**src/rtl/accel_lock_master_if.sv**
```systemverilog
// Shared-bus port bundle between the lock-arbitrated accelerator master and the
// arbiter/accelerator fabric. data_i is combinational read data for addr_o.
interface accel_lock_master_if;
    logic [31:0] addr_o;
    logic        wr_en_o;
    logic        select_o;
    logic [31:0] data_o;
    logic [31:0] data_i;

    modport master (
        output addr_o,
        output wr_en_o,
        output select_o,
        output data_o,
        input  data_i
    );

    modport slave (
        input  addr_o,
        input  wr_en_o,
        input  select_o,
        input  data_o,
        output data_i
    );
endinterface

```
**src/rtl/accel_lock_master.sv**
```systemverilog
// Acquires a shared accelerator through a lock register, streams a job into it,
// polls for completion, reads the results back and releases the lock.
module accel_lock_master #(
    parameter int          CLIENT_ID   = 0,
    parameter logic [31:0] QUEUE_ADDR  = 32'd84,
    parameter int          N_WORDS     = 4,
    parameter logic [31:0] DATA_BASE   = 32'd0,
    parameter logic [31:0] CTRL_ADDR   = 32'd64,
    parameter logic [31:0] STATUS_ADDR = 32'd68,
    parameter logic [31:0] RESULT_BASE = 32'd32,
    parameter int          MAX_RETRY   = 16,
    parameter int          POLL_LIMIT  = 1024
) (
    input  logic                   clk,
    input  logic                   rst,
    input  logic                   start,
    input  logic [32*N_WORDS-1:0]  job_data,
    output logic                   busy,
    output logic                   done,
    output logic                   error,
    output logic [32*N_WORDS-1:0]  result,
    accel_lock_master_if.master    bus
);

    localparam int IDX_W   = (N_WORDS > 1) ? $clog2(N_WORDS) : 1;
    localparam int RETRY_W = $clog2(MAX_RETRY + 1);
    localparam int POLL_W  = $clog2(POLL_LIMIT + 1);

    localparam logic [IDX_W-1:0]   LAST_IDX    = IDX_W'(N_WORDS - 1);
    localparam logic [RETRY_W-1:0] RETRY_MAX   = RETRY_W'(MAX_RETRY);
    localparam logic [POLL_W-1:0]  POLL_MAX    = POLL_W'(POLL_LIMIT);
    localparam logic [31:0]        CLIENT_WORD = 32'(CLIENT_ID);

    typedef enum logic [3:0] {
        ST_IDLE    = 4'd0,
        ST_REQ     = 4'd1,
        ST_CHECK   = 4'd2,
        ST_WRITE   = 4'd3,
        ST_GO      = 4'd4,
        ST_POLL    = 4'd5,
        ST_READ    = 4'd6,
        ST_RELEASE = 4'd7,
        ST_FIN     = 4'd8
    } state_t;

    state_t                state_r;
    state_t                state_s;
    logic [IDX_W-1:0]      idx_r;
    logic [IDX_W-1:0]      idx_s;
    logic [RETRY_W-1:0]    retry_r;
    logic [RETRY_W-1:0]    retry_s;
    logic [RETRY_W-1:0]    retry_inc_s;
    logic [POLL_W-1:0]     poll_r;
    logic [POLL_W-1:0]     poll_s;
    logic [POLL_W-1:0]     poll_inc_s;
    logic                  job_err_r;
    logic                  job_err_s;
    logic [32*N_WORDS-1:0] job_buf_r;
    logic [32*N_WORDS-1:0] result_r;
    logic [31:0]           word_s;

    logic                  busy_r;
    logic                  done_r;
    logic                  error_r;
    logic [31:0]           addr_r;
    logic [31:0]           addr_s;
    logic                  wr_en_r;
    logic                  wr_en_s;
    logic                  select_r;
    logic                  select_s;
    logic [31:0]           data_r;
    logic [31:0]           data_s;

    assign retry_inc_s = retry_r + RETRY_W'(1);
    assign poll_inc_s  = poll_r + POLL_W'(1);

    // Next-state, counter and sticky-error logic.
    always_comb begin
        state_s   = state_r;
        idx_s     = idx_r;
        retry_s   = retry_r;
        poll_s    = poll_r;
        job_err_s = job_err_r;
        case (state_r)
            ST_IDLE: begin
                if (start) begin
                    state_s   = ST_REQ;
                    idx_s     = '0;
                    retry_s   = '0;
                    poll_s    = '0;
                    job_err_s = 1'b0;
                end else begin
                    state_s = ST_IDLE;
                end
            end
            ST_REQ: begin
                state_s = ST_CHECK;
            end
            ST_CHECK: begin
                if (bus.data_i == CLIENT_WORD) begin
                    state_s = ST_WRITE;
                    idx_s   = '0;
                end else if (retry_inc_s == RETRY_MAX) begin
                    // Lock was never owned, so there is nothing to release.
                    retry_s   = retry_inc_s;
                    job_err_s = 1'b1;
                    state_s   = ST_FIN;
                end else begin
                    retry_s = retry_inc_s;
                    state_s = ST_REQ;
                end
            end
            ST_WRITE: begin
                if (idx_r == LAST_IDX) begin
                    state_s = ST_GO;
                    idx_s   = '0;
                end else begin
                    idx_s = idx_r + IDX_W'(1);
                end
            end
            ST_GO: begin
                state_s = ST_POLL;
            end
            ST_POLL: begin
                if (bus.data_i[0]) begin
                    state_s = ST_READ;
                    idx_s   = '0;
                end else if (poll_inc_s == POLL_MAX) begin
                    poll_s    = poll_inc_s;
                    job_err_s = 1'b1;
                    state_s   = ST_RELEASE;
                end else begin
                    poll_s = poll_inc_s;
                end
            end
            ST_READ: begin
                if (idx_r == LAST_IDX) begin
                    state_s = ST_RELEASE;
                    idx_s   = '0;
                end else begin
                    idx_s = idx_r + IDX_W'(1);
                end
            end
            ST_RELEASE: begin
                state_s = ST_FIN;
            end
            ST_FIN: begin
                state_s = ST_IDLE;
            end
            default: begin
                state_s = ST_IDLE;
            end
        endcase
    end

    assign word_s = job_buf_r[32*idx_s +: 32];

    // Bus values for the cycle about to start; registered so data_i never reaches an output.
    always_comb begin
        addr_s   = 32'd0;
        wr_en_s  = 1'b0;
        select_s = 1'b0;
        data_s   = 32'd0;
        case (state_s)
            ST_REQ: begin
                addr_s   = QUEUE_ADDR;
                wr_en_s  = 1'b1;
                select_s = 1'b1;
                data_s   = 32'd1;
            end
            ST_CHECK: begin
                addr_s   = QUEUE_ADDR;
                select_s = 1'b1;
            end
            ST_WRITE: begin
                addr_s   = DATA_BASE + (32'(idx_s) << 2);
                wr_en_s  = 1'b1;
                select_s = 1'b1;
                data_s   = word_s;
            end
            ST_GO: begin
                addr_s   = CTRL_ADDR;
                wr_en_s  = 1'b1;
                select_s = 1'b1;
                data_s   = 32'd1;
            end
            ST_POLL: begin
                addr_s   = STATUS_ADDR;
                select_s = 1'b1;
            end
            ST_READ: begin
                addr_s   = RESULT_BASE + (32'(idx_s) << 2);
                select_s = 1'b1;
            end
            ST_RELEASE: begin
                addr_s   = QUEUE_ADDR;
                wr_en_s  = 1'b1;
                select_s = 1'b1;
                data_s   = 32'd0;
            end
            default: begin
                addr_s   = 32'd0;
                wr_en_s  = 1'b0;
                select_s = 1'b0;
                data_s   = 32'd0;
            end
        endcase
    end

    // FSM state and counter registers.
    always_ff @(posedge clk) begin
        if (rst) begin
            state_r   <= ST_IDLE;
            idx_r     <= '0;
            retry_r   <= '0;
            poll_r    <= '0;
            job_err_r <= 1'b0;
        end else begin
            state_r   <= state_s;
            idx_r     <= idx_s;
            retry_r   <= retry_s;
            poll_r    <= poll_s;
            job_err_r <= job_err_s;
        end
    end

    // Job buffer and result capture.
    always_ff @(posedge clk) begin
        if (rst) begin
            job_buf_r <= '0;
            result_r  <= '0;
        end else begin
            if ((state_r == ST_IDLE) && start) begin
                job_buf_r <= job_data;
            end
            if (state_r == ST_READ) begin
                result_r[32*idx_r +: 32] <= bus.data_i;
            end
        end
    end

    // Registered status and bus outputs.
    always_ff @(posedge clk) begin
        if (rst) begin
            busy_r   <= 1'b0;
            done_r   <= 1'b0;
            error_r  <= 1'b0;
            addr_r   <= 32'd0;
            wr_en_r  <= 1'b0;
            select_r <= 1'b0;
            data_r   <= 32'd0;
        end else begin
            busy_r   <= (state_s != ST_IDLE);
            done_r   <= (state_s == ST_FIN);
            error_r  <= (state_s == ST_FIN) && job_err_s;
            addr_r   <= addr_s;
            wr_en_r  <= wr_en_s;
            select_r <= select_s;
            data_r   <= data_s;
        end
    end

    assign busy         = busy_r;
    assign done         = done_r;
    assign error        = error_r;
    assign result       = result_r;
    assign bus.addr_o   = addr_r;
    assign bus.wr_en_o  = wr_en_r;
    assign bus.select_o = select_r;
    assign bus.data_o   = data_r;

endmodule

```
**src/flat_wrapper.sv**
```systemverilog
// flat-port wrapper written by rule: the top's interface ports become plain ports
module accel_lock_master_flat 
#(
    parameter int          CLIENT_ID   = 0,
    parameter logic [31:0] QUEUE_ADDR  = 32'd84,
    parameter int          N_WORDS     = 4,
    parameter logic [31:0] DATA_BASE   = 32'd0,
    parameter logic [31:0] CTRL_ADDR   = 32'd64,
    parameter logic [31:0] STATUS_ADDR = 32'd68,
    parameter logic [31:0] RESULT_BASE = 32'd32,
    parameter int          MAX_RETRY   = 16,
    parameter int          POLL_LIMIT  = 1024
)
  (clk, rst, start, job_data, busy, done, error, result, bus_addr_o, bus_wr_en_o, bus_select_o, bus_data_o, bus_data_i);
  accel_lock_master_if bus_i ();
  input  logic clk;
  input  logic rst;
  input  logic start;
  input  logic [32*N_WORDS-1:0] job_data;
  output logic busy;
  output logic done;
  output logic error;
  output logic [32*N_WORDS-1:0] result;
  output wire logic [$bits(bus_i.addr_o)-1:0] bus_addr_o;
  output wire logic [$bits(bus_i.wr_en_o)-1:0] bus_wr_en_o;
  output wire logic [$bits(bus_i.select_o)-1:0] bus_select_o;
  output wire logic [$bits(bus_i.data_o)-1:0] bus_data_o;
  input wire logic [$bits(bus_i.data_i)-1:0] bus_data_i;
  assign bus_addr_o = bus_i.addr_o;
  assign bus_wr_en_o = bus_i.wr_en_o;
  assign bus_select_o = bus_i.select_o;
  assign bus_data_o = bus_i.data_o;
  assign bus_i.data_i = bus_data_i;
  accel_lock_master #(.CLIENT_ID(CLIENT_ID), .QUEUE_ADDR(QUEUE_ADDR), .N_WORDS(N_WORDS), .DATA_BASE(DATA_BASE), .CTRL_ADDR(CTRL_ADDR), .STATUS_ADDR(STATUS_ADDR), .RESULT_BASE(RESULT_BASE), .MAX_RETRY(MAX_RETRY), .POLL_LIMIT(POLL_LIMIT)) u_core (.clk(clk), .rst(rst), .start(start), .job_data(job_data), .busy(busy), .done(done), .error(error), .result(result), .bus(bus_i));
endmodule
```
**config.mk**
```make
export PLATFORM = asap7
export DESIGN_NAME = accel_lock_master_flat
export DESIGN_NICKNAME = d
export VERILOG_FILES = /design/src/rtl/accel_lock_master_if.sv /design/src/rtl/accel_lock_master.sv /design/src/flat_wrapper.sv
export SDC_FILE = /design/constraint.sdc
export NUM_CORES = 1
export LEC_CHECK = 0
export BUFFER_PORTS_ARGS = -buffer_cell BUFx4_ASAP7_75t_R
export CORE_MARGIN = 1.5
export CORE_UTILIZATION = 40
export CORNER = WC
export DETAILED_ROUTE_END_ITERATION = 10
export PLACE_DENSITY = 0.62
export SYNTH_ARGS = -nofsm -noshare
export SYNTH_HDL_FRONTEND = slang
export SYNTH_SLANG_ARGS = --single-unit
```
**constraint.sdc**
```tcl
# times in ps, capacitances in fF
create_clock -name clk -period 1470 [get_ports clk]
set_input_delay 147 -clock clk [delete_from_list [all_inputs] [get_ports clk]]
set_output_delay 147 -clock clk [all_outputs]
set_load 1 [all_outputs]
```
After elaboration in Yosys (flattened, before gate mapping)
Cells that the tools add are included.
- register bits: 348
- logic and storage cells: 87
- add/subtract/negate cells: 5
- equal/unequal tests: 21
- shift operators: 3
- mux-type cells: 30
- reduce and logical (&&, ||, !) cells: 14
- operator list (kind ; number):
    one-hot mux 32 bit (5 select lines) ; 1
    bitwise mux 128 bit ; 1
    variable shift 32 x 34 -> 128 bit, first input constant ; 1
    variable part select 128 x 8 -> 32 bit ; 1
    variable part select 32 x 34 -> 128 bit ; 1
    one-hot mux 32 bit (2 select lines) ; 1
    negation 7 -> 34 bit ; 1
    == test 4 x 3 -> 1 bit, second input constant ; 8
    logical NOT 32 bit ; 1
    one-hot mux 4 bit (8 select lines) ; 1
    two-way mux 4 bit ; 6
    two-way mux 11 bit ; 2
    one-hot mux 11 bit (2 select lines) ; 1
    == test 4 x 2 -> 1 bit, second input constant ; 4
    adder 11 x 1 -> 11 bit, second input constant ; 1
    == test 11 bit, second input constant ; 1
    two-way mux 5 bit ; 2
    one-hot mux 5 bit (2 select lines) ; 1
    == test 4 x 1 -> 1 bit, second input constant ; 2
    two-way mux 1 bit ; 8
    two-way mux 2 bit ; 4
    one-hot mux 2 bit (4 select lines) ; 1
    adder 6 x 4 -> 7 bit, first input constant ; 1
    OR reduction 7 bit ; 1
    15 further kinds ; 21

Depth between registers and ports, before layout
Gate-level depths: netlist of the first run.
- word-level depth: 8
- depth in mapped cells: 11

Worst setup path after synthesis of the first run
Ideal clock, no wire load.
- kind: input port to flip-flop
- start: in bus_data_i[12]
- end: reg u_core.data_r[10], in the netlist u_core.bus.data_o[10]
- data arrival time: 565.2 ps
- data required time: 1440.1 ps
- slack: 874.9 ps
- stages on the path: 9
- cells stage by stage: OR4x1 OR2x2 OR4x1 AO221x1 BUFx3 OA211x2 BUFx6f AO21x1 AOI211x1
- word-level cells in the longest chain between the ends: 6
- elaborated cells on any way between the ends: 11
- those cells by class: 3 x eq/ne; 1 x shift; 5 x mux; 2 x reduce/logical
- RTL lines (element ; RTL line ; RTL):
    start: declaration ; flat_wrapper.sv:28 ; input wire logic [$bits(bus_i.data_i)-1:0] bus_data_i;
    logical NOT 32 bit (*) ; accel_lock_master.sv:100 ; if (bus.data_i == CLIENT_WORD) begin
    parallel branches: the longest is 4 deep, another holds variable part select 128 x 8 -> 32 bit ; n/a ;
    one-hot mux 32 bit (2 select lines) (*) ; accel_lock_master.sv:164 ; case (state_s)
    end signal: assignment ; accel_lock_master.sv:259 ; data_r <= data_s;
    end: declaration ; accel_lock_master.sv:71 ; logic [31:0] data_r;
Mark *: on every way between the ends.
A chain may end at the register's enable or synchronous reset.

Worst setup path in the final report of the first run
- start: reg u_core.state_r[0]
- end: reg u_core.data_r[22], in the netlist u_core.bus.data_o[22]
- word-level cells in the longest chain between the ends: 6
- elaborated cells on any way between the ends: 21
- those cells by class: 10 x eq/ne; 1 x shift; 7 x mux; 3 x reduce/logical
- RTL lines (element ; RTL line ; RTL):
    start: declaration ; accel_lock_master.sv:46 ; state_t state_r;
    start signal: assignment ; accel_lock_master.sv:219 ; state_r <= state_s;
    parallel branches: the longest is 5 deep, another holds variable part select 128 x 8 -> 32 bit ; n/a ;
    one-hot mux 32 bit (2 select lines) (*) ; accel_lock_master.sv:164 ;
Marks and branches as above.

==> flow_metrics.tcl, run 1 <==
set metrics [dict create \
    run_status "finished, final reports clean" \
    path_max_fanout 35 \
    worst_slack_ps 638.3 \
    drt_first_pass_iters 4 \
    vias 14540 \
    holdBufCountCts 0 \
    drive_above_1_share 0.4089 \
    dieWidth_um 26.37 \
    rrSetupSlack_ps 638 \
    finalHoldViolCount 0 \
    syn_inst 1771 \
    rr_startpoint "u_core.state_r[0]" \
    cts.htree.levels 1 \
    hpwl_mm 3.704 \
    hold-worst-slack_ps 62.33 \
    skew_ps 12.57 \
    nets 1923 \
    fill_cells 2655 \
    slew_headroom 0.08320 \
    syn_avg_cell_area_um2 0.1233 \
    fp-row-count 86 \
    path_clk_slew_ps 24 \
    cts_made_buffers 20 \
    ios 360 \
    cts_resized 0 \
    overflow 0 \
    min_period_ps 831.7 \
    ys_seq_area_frac 0.4272 \
    routabilityCongestion 0.5684 \
    syn-cell-area_um2 218.4 \
    initial_core_util 0.4032 \
    core-area_um2 541.7 \
    cp-start-kind "flop" \
    crit_type "reg -> reg" \
    grt_max_degree 133 \
    rsz0062_at_grt "no" \
    grt_pass1_wl_mm 7.733 \
    synth_cell_type_count 33 \
    worstSetupEndpoint "u_core.bus.data_o[22]" \
    ant_nets 0 \
    postSynthRegisterBits 320 \
    die_y_um 26.37 \
    peakVddDrop_mv 0.7892 \
    startpoint "u_core.state_r[0]" \
    cts_root_buf "BUFx8" \
    fmax_mhz 1202 \
    slew_violations 0 \
    worstReg2RegEnd "u_core.bus.data_o[22]" \
    insertedDiodeCount 0 \
    ys_warn_count 1 \
    cp-end-kind "flop" \
    crit_arrival_ps 934 \
    whs_path_depth 2 \
    wl_per_cell_um 2.692 \
    track_usage 0.08692 \
    worstHoldPathType "in -> reg" \
    place_ws_ps 608.8 \
    timing.final.crit_share 0.5658 \
    wirelength_mm 5.235 \
    cts.sink_count 320 \
    p_per_area_nw_per_um2 1865 \
    fin_util 0.4416 \
    portBuffers 332 \
    drtIter0Drc 357 \
    required_ps 1573 \
    ctsLongestPathBuffers 3 \
    viasPerCell 7.476 \
    leakage_nw 3509 \
    worstRegToRegCells 8 \
    die-area_um2 695.2 \
    postCtsSetupBuffers 0 \
    grt_pass1_vias 13050 \
    area_growth_pct 9.519 \
    tritoncts "built" \
    clk_latency_ps 129 \
    worst_pin_slew_ps 293.4 \
    cap_violations 0 \
    setup_viol 0 \
    drcViolationCount 0 \
    setup_tns_ps 0 \
]
sequential cells by signal (all words and copies together), names as in the netlist:
name	flops
u_core.bus.addr_o	5
u_core.bus.data_o	32
u_core.bus.select_o	1
u_core.bus.wr_en_o	1
u_core.busy	1
u_core.done	1
u_core.error	1
u_core.idx_r	2
u_core.job_buf_r	128
u_core.job_err_r	1
u_core.poll_r	11
u_core.result	128
u_core.retry_r	5
u_core.state_r	3
layout make-up:
type,count,area [um^2],share of cell area
Sequential cell,320,93.31,0.3901
Tap cell,172,5.016,0.02097
Timing Repair Buffer,349,35.37,0.1479
Multi-Input combinational cell,832,85.73,0.3584
Tie cell,27,1.181,0.004937
Clock buffer,31,8.500,0.03553
Clock inverter,4,0.8602,0.003596
Inverter,210,9.244,0.03864
Yosys cell counts, drive strengths merged:
library cell	number	area, um^2
OR4	17	1.735
TIELO	1	0.04374
OR3	48	4.199
OA31	1	0.2187
XOR2	6	0.9623
INV	210	9.200
OAI21	6	0.6998
NAND3	2	0.3208
AO32	1	0.1166
AND2	17	1.487
OR5	1	0.1166
AOI211	30	5.249
AND4	6	0.6124
BUF	408	30.14
AO21	70	6.124
AOI21	7	0.8165
AOI221	2	0.4082
NAND2	240	21.00
AO22	1	0.1312
AND3	12	1.050
DFFHQN	320	93.31
AOI22	2	0.2916
AND5	1	0.1166
AO221	1	0.1458
OA21	37	3.776
OR2	12	1.050
AO222	1	0.1750
OA211	265	30.91
NOR2	46	4.024
power breakdown:
group / internal, mW / leakage [nW] / switching [mW]
clock: 0.0971 / 192 / 0.0741
sequential: 0.216 / 843 / 0.00537
combinational: 0.0278 / 2470 / 0.0225
worst max-delay path, cell delays in order (launching register included):
cell	delay, ps
DFFHQNx1	139
INVx1	88
AND4x1	68
OA31x2	43
OA211x2	128
OR4x1	101
BUFx2	126
NOR2x1	49
AOI211x1	29
worst min path at each step:
| stage | start | end |
|---|---|---|
| floorplan | u_core.retry_r[3] | u_core.retry_r[3] |
| global placement | u_core.retry_r[3] | u_core.retry_r[3] |
| detailed placement | u_core.retry_r[3] | u_core.retry_r[3] |
| CTS | rst | u_core.done |
| global route | rst | u_core.done |
| finish | rst | u_core.done |
stage by stage:
stage	instance area (um^2)	std cells	power, mW
after CTS	239.2	1945	0.4478
after detailed placement	229.9	1910	0.2810
after global routing	239.2	1945	0.4569
after global placement	229.9	1910	0.2808
final	239.2	1945	0.4461
after floorplan	219.6	1797	0.2747
placed cells by master, fill, tap and decap left out, drive strengths merged:
master	count
AOI211	30
DFFHQN	320
AO32	1
OA31	1
BUF	380
AND2	17
CKINVDC	2
AND5	1
AO22	1
AO221	1
INV	212
OA21	37
NAND3	2
OR3	48
AOI221	2
OR4	17
AOI21	7
OR2	12
AND4	6
AND3	12
AOI22	2
NAND2	240
OR5	1
OA211	265
TIELO	27
NOR2	46
XOR2	6
AO21	70
AO222	1
OAI21	6
kinds of logic (layout without fill, tap and decap cells):
kind of cell / Yosys count / after routing / share of synthesized area
flip-flops: 320 / 320 / 0.4272
AND/OR/NAND/NOR: 402 / 402 / 0.1635
other: 1 / 27 / 0.0002003
buffers and inverters: 618 / 594 / 0.1801
AO/OA/AOI/OAI: 424 / 424 / 0.2246
XOR/XNOR: 6 / 6 / 0.004406
per-layer routing:
metal  wire (um)  track usage
M4           673      0.04459
M5           259      0.02567
M7             0            0
M2          1997       0.1965
M6             0            0
M3          2304       0.1608
Power figures use the tool's default switching activity.
==> inputs of run 2 (changes only) <==
Settings changed: ABC_AREA from default to 1.
Clock period 1470 ps to 845 ps, I/O delays scaled along.
==> run 2 against run 1 <==
Utilization down 0.27 points. Largest power group unchanged. Largest cell class is now multi-input gates. Register-to-register slack worse by 460 ps. Critical path depth up 3. Critical path type unchanged.
==> flow_metrics.tcl, run 2 <==
set metrics [dict create \
    tritoncts "built" \
    cp-start-kind "flop" \
    syn_avg_cell_area_um2 0.1229 \
    ant_nets 0 \
    drt_first_pass_iters 4 \
    fmax_mhz 1511 \
    insertedDiodeCount 0 \
    finalPower_mw 0.7954 \
    crit_type "reg -> reg" \
    die-area_um2 726.6 \
    dr_wl_m4_um 611 \
    fp-row-count 88 \
    wl_m3_mm 2.256 \
    routabilityCongestion 0.5572 \
    grt_max_degree 131 \
    viasPerCell 7.014 \
    slew_violations 0 \
    path_clk_slew_ps 24 \
    rsz0062_at_grt "no" \
    crit_arrival_ps 754 \
    final_cell_mix "BUFx4, DFFHQNx1, NAND2x1" \
    wl_per_cell_um 2.542 \
    area_growth_pct 8.670 \
    drive_above_1_share 0.3765 \
    cp-end-kind "flop" \
    drtIter0Drc 372 \
    track_usage 0.08373 \
    worst_path_largest_cell_delay_ps 118 \
    peakVddDrop_mv 1.388 \
    cts.sink_count 320 \
    core-area_um2 568.4 \
    min_period_ps 661.8 \
    ctsLongestPathBuffers 3 \
    wirelength_mm 5.222 \
    cts.htree.levels 1 \
    yosysTopAreaCell "DFFHQNx1" \
    worstHoldPathType "in -> reg" \
    p_per_area_nw_per_um2 3189 \
    synth_most_common_cell "BUFx2" \
    setup_tns_ps 0 \
    cpLargestDelayFamily "simple AND/OR/NAND/NOR gates" \
    nets 2027 \
    synth_top_area_share 0.4065 \
    run_status "finished, final reports clean" \
    ys_seq_area_frac 0.4065 \
    synth_cell_type_count 30 \
    syn-cell-area_um2 229.6 \
    skew_ps 12.02 \
    synthTopCellsByCount "BUFx2, DFFHQNx1, NAND2x1" \
    die_y_um 26.96 \
    setup_viol 0 \
    hpwl_mm 3.777 \
    worst_pin_slew_ps 252.2 \
    timing.final.crit_share 0.7832 \
    slew_headroom 0.2119 \
    place_area_um2 240.4 \
    critPathBufInv 2 \
    ys_top_cells_by_area "DFFHQNx1, OA211x2, BUFx2" \
    cts_made_buffers 20 \
    crit_path_cell_trace "NAND2x2 > NOR2x2 > NAND2x2 > INVx2 > OAI21x1 > NAND2x1 > OAI21x1 > AND2x2 > BUFx5 > OAI21x1 > AOI21x1" \
    clk_latency_ps 130 \
    ys_warn_count 1 \
    path_max_fanout 19 \
    ios 360 \
    leakage_nw 3466 \
    grt_pass1_wl_mm 7.830 \
    final_common_cell "BUFx4" \
    cpMostUsedCell "OAI21x1" \
    critPathSlowestCell "DFFHQNx1" \
    dieWidth_um 26.96 \
    overflow 0 \
    vias 14410 \
    cts_root_buf "BUFx8" \
    cap_violations 0 \
    required_ps 938 \
    finalHoldViolCount 0 \
    m2_length_mm 2.003 \
    synth_flop_cell "DFFHQNx1" \
    portBuffers 332 \
    drcViolationCount 0 \
    fin_area_um2 249.5 \
    async_flop_share 0 \
    initial_core_util 0.4039 \
    syn_inst 1868 \
    grt_pass1_vias 13510 \
    postSynthRegisterBits 320 \
]
## run 2: changes by cell type in the layout (fill, tap and decap cells not counted), sizes merged, moves of 28 or more
cell	change
OA21	-30
NOR2	+69
AO21	-66
OAI21	+68
OR3	-39
NAND2	+51
AOI211	-28
AOI21	+95
## run 2: final cells by class
cell class / instances / area, um^2
well taps: 176 / 5.132
flip-flops and latches: 320 / 93.31
repair buffers: 351 / 35.84
inverters: 236 / 10.69
clock inverters: 3 / 0.2187
fillers: 2798 / 318.9
tie cells: 27 / 1.181
multi-input cells: 908 / 94.41
clock buffers: 33 / 8.690
## run 2: final timing paths
| check | start | slack, ps | end | depth (start not counted) |
|---|---|---|---|---|
| setup / recovery | u_core.done | 183 | u_core.bus.data_o[10] | 11 |
| hold / removal | job_data[83] | 15 | u_core.job_buf_r[83] | 2 |
| setup reg to reg | u_core.done | 183 | u_core.bus.data_o[10] | 11 |
| hold reg to reg | u_core.poll_r[9] | 88 | u_core.poll_r[9] | 1 |
## run 2: cells by family (layout without fill, tap and decap cells)
family,count (synthesis),in the layout,share of synthesized area
other,1,27,0.0001905
AND/OR/NAND/NOR,458,458,0.1827
AO/OA/AOI/OAI,450,450,0.2286
flip-flops,320,320,0.4065
buffers and inverters,639,623,0.1821
## run 2: timing repair
item	4_1_cts	5_1_grt
hold buffers	2	0
hold endpoints to repair	3	0
resized for setup	0	0
setup buffers	0	0
## run 2: metal layers
metal	vias up	share of wire	GRT usage
M5	2	0.067	0.03272
M3	811	0.43	0.1510
M1	5687	-	-
M7	-	0	0
M6	0	0	0
M2	7656	0.38	0.1848
M4	251	0.12	0.04498
## run 2: power breakdown
group	internal [mW]	total [mW]	switching, mW
clock network	0.169	0.296	0.126
logic	0.0519	0.106	0.0515
registers	0.378	0.394	0.0148
## run 2: per-stage QoR
| stage | worst slack, ps | cells | util | hold slack (ps) |
|---|---|---|---|---|
| 5_1_grt | 153.1 | 2054 | 0.4389 | 6.062 |
| 3_5_place_dp | 198.4 | 2016 | 0.4230 | 86.51 |
| 4_1_cts | 188.4 | 2054 | 0.4389 | 8.442 |
| 6_report | 183.2 | 2054 | 0.4389 | 15.27 |
| 3_3_place_gp | 207.4 | 2016 | 0.4230 | 85.88 |
| 2_1_floorplan | 355.0 | 1894 | - | 82.56 |
==> inputs of run 3 (changes only) <==
Settings changed: PLACE_DENSITY 0.62 to 0.64.
Clock period 845 ps to 590 ps, I/O delays scaled along.
==> run 3 against run 2 <==
Non-clock buffer count increased by 143. Fmax increased by 17%. Sequential share of layout area decreased by 1.7 points. Critical path type unchanged. Largest power group unchanged. Utilization increased by 2.0 points. Cell count increased by 7.0%. Wire length increased by 1.8%. Critical endpoint is now u_core.bus.data_o[1].
==> flow_metrics.tcl, run 3 (synthesis results as in run 2) <==
set metrics [dict create \
    die-area_um2 726.6 \
    core-area_um2 568.4 \
    cap_violations 0 \
    vias 15100 \
    postCtsSetupBuffers 0 \
    routabilityCongestion 0.5614 \
    portBuffers 332 \
    area_growth_pct 13.74 \
    tritoncts "built" \
    rr_startpoint "u_core.done" \
    nets 2170 \
    peakVddDrop_mv 1.872 \
    cts_made_buffers 20 \
    worstRegToRegCells 10 \
    final_common_cell "BUFx4" \
    drcViolationCount 0 \
    power_frac_comb 0.140 \
    cts.sink_count 320 \
    p_per_area_nw_per_um2 4450 \
    ctsLongestPathBuffers 3 \
    grt_pass1_vias 14280 \
    viasPerCell 6.871 \
    dr_wl_m4_um 596 \
    timing.final.crit_share 0.9549 \
    finalHoldViolCount 0 \
    min_period_ps 563.4 \
    path_clk_slew_ps 25 \
    grt_pass1_wl_mm 8.042 \
    drt_first_pass_iters 4 \
    grt_max_degree 68 \
    slew_headroom 0.2104 \
    whs_path_depth 3 \
    die_y_um 26.96 \
    slew_violations 0 \
    required_ps 700 \
    crit_type "reg -> reg" \
    rrSetupSlack_ps 27 \
    run_status "finished, final reports clean" \
    wl_m3_mm 2.400 \
    cp-start-kind "flop" \
    ant_nets 0 \
    setup_viol 0 \
    finalPower_mw 1.162 \
    clkPwrFrac 0.374 \
    rsz0062_at_grt "no" \
    worstHoldEndpoint "u_core.job_buf_r[32]" \
    fill_cells 2670 \
    final_cell_mix "BUFx4, DFFHQNx1, NAND2x1" \
    leakage_nw 3660 \
    initial_core_util 0.4039 \
    seqPwrFrac 0.486 \
    cts_root_buf "BUFx8" \
    cts.htree.levels 1 \
    wl_per_cell_um 2.420 \
    clk_latency_ps 130 \
    p_int_mw 0.8753 \
    skew_ps 13.58 \
    path_max_fanout 36 \
    m2_length_mm 2.021 \
    overflow 0 \
    ios 360 \
    fmax_mhz 1775 \
    p_sw_mw 0.2830 \
    hold-worst-slack_ps 6.877 \
    drive_above_1_share 0.4216 \
    swShare 0.2435 \
    dieWidth_um 26.96 \
    insertedDiodeCount 0 \
    track_usage 0.08557 \
    crit_arrival_ps 673 \
    hpwl_mm 3.874 \
    worst_pin_slew_ps 252.7 \
    drtIter0Drc 297 \
    fp-row-count 88 \
    setup_tns_ps 0 \
    cp-end-kind "flop" \
    wirelength_mm 5.316 \
    worstHoldPathType "in -> reg" \
    worstReg2RegEnd "u_core.bus.data_o[1]" \
    hold_start "job_data[32]" \
]
run 3: cell count changes in the layout (fill, tap and decap cells not counted), moves of 2 or more:
| cell | delta |
|---|---|
| DFFHQNx1 | -2 |
| BUFx3 | -6 |
| INVx5 | +2 |
| BUFx6f | +13 |
| DFFHQNx2 | +2 |
| BUFx2 | +134 |
run 3: stage by stage:
stage	std cells	instance area [um^2]	utilization	setup slack, ps
2_1_floorplan	1894	230.7	-	100.0
3_3_place_gp	2031	242.4	0.4264	40.97
3_5_place_dp	2031	242.4	0.4264	32.61
4_1_cts	2197	261.1	0.4593	19.80
5_1_grt	2197	261.1	0.4594	2.997
6_report	2197	261.1	0.4594	26.61
run 3: cell type report:
type | count | area, um^2 | area share
clock buffers | 32 | 8.850 | 0.03389
repair buffers | 494 | 47.17 | 0.1806
multi-input cells | 908 | 94.41 | 0.3616
tie cells | 27 | 1.181 | 0.004523
flip-flops and latches | 320 | 93.34 | 0.3575
inverters | 236 | 10.69 | 0.04093
well taps | 176 | 5.132 | 0.01965
clock inverters | 4 | 0.3499 | 0.001340
run 3: what timing repair did:
item                                    4_1_cts  5_1_grt
hold buffers                                130        0
hold endpoints to repair                    135        0
gates resized for setup                       0        3
endpoints found under the setup margin        0       20
run 3: power groups by stage:
stage	clock network [mW]	registers, mW	logic, mW
after CTS	0.440	0.565	0.164
after detailed placement	0	0.581	0.151
after global routing	0.456	0.566	0.172
after floorplan	0	0.578	0.141
final	0.435	0.564	0.163
after global placement	0	0.582	0.149
run 3: how the worst max path moves through the flow:
stage | start | endpoint | slack, ps | cells after the start
floorplan | u_core.done | u_core.bus.data_o[10] | 100 | 12
global placement | u_core.done | u_core.bus.data_o[6] | 41 | 11
detailed placement | u_core.done | u_core.bus.data_o[9] | 33 | 11
CTS | u_core.done | u_core.bus.data_o[9] | 20 | 11
global route | u_core.done | u_core.bus.data_o[9] | 3 | 10
finish | u_core.done | u_core.bus.data_o[1] | 27 | 10
run 3: routing by layer:
layer,share of wire,track usage
M2,0.38,0.1894
M3,0.45,0.1633
M4,0.11,0.03941
M5,0.056,0.02754
M6,0,0
M7,0,0
run 3: worst max-delay path, cell delays in order, from the launching register on:
cell and delay (ps):
DFFHQNx2 120, NAND3x1 56, NOR2x2 43, NOR2x2 31, AOI21x1 29, AND2x2 40, AOI21x1 31, BUFx6f 66
NOR2x1 42, OAI21x1 26, AOI21x1 18
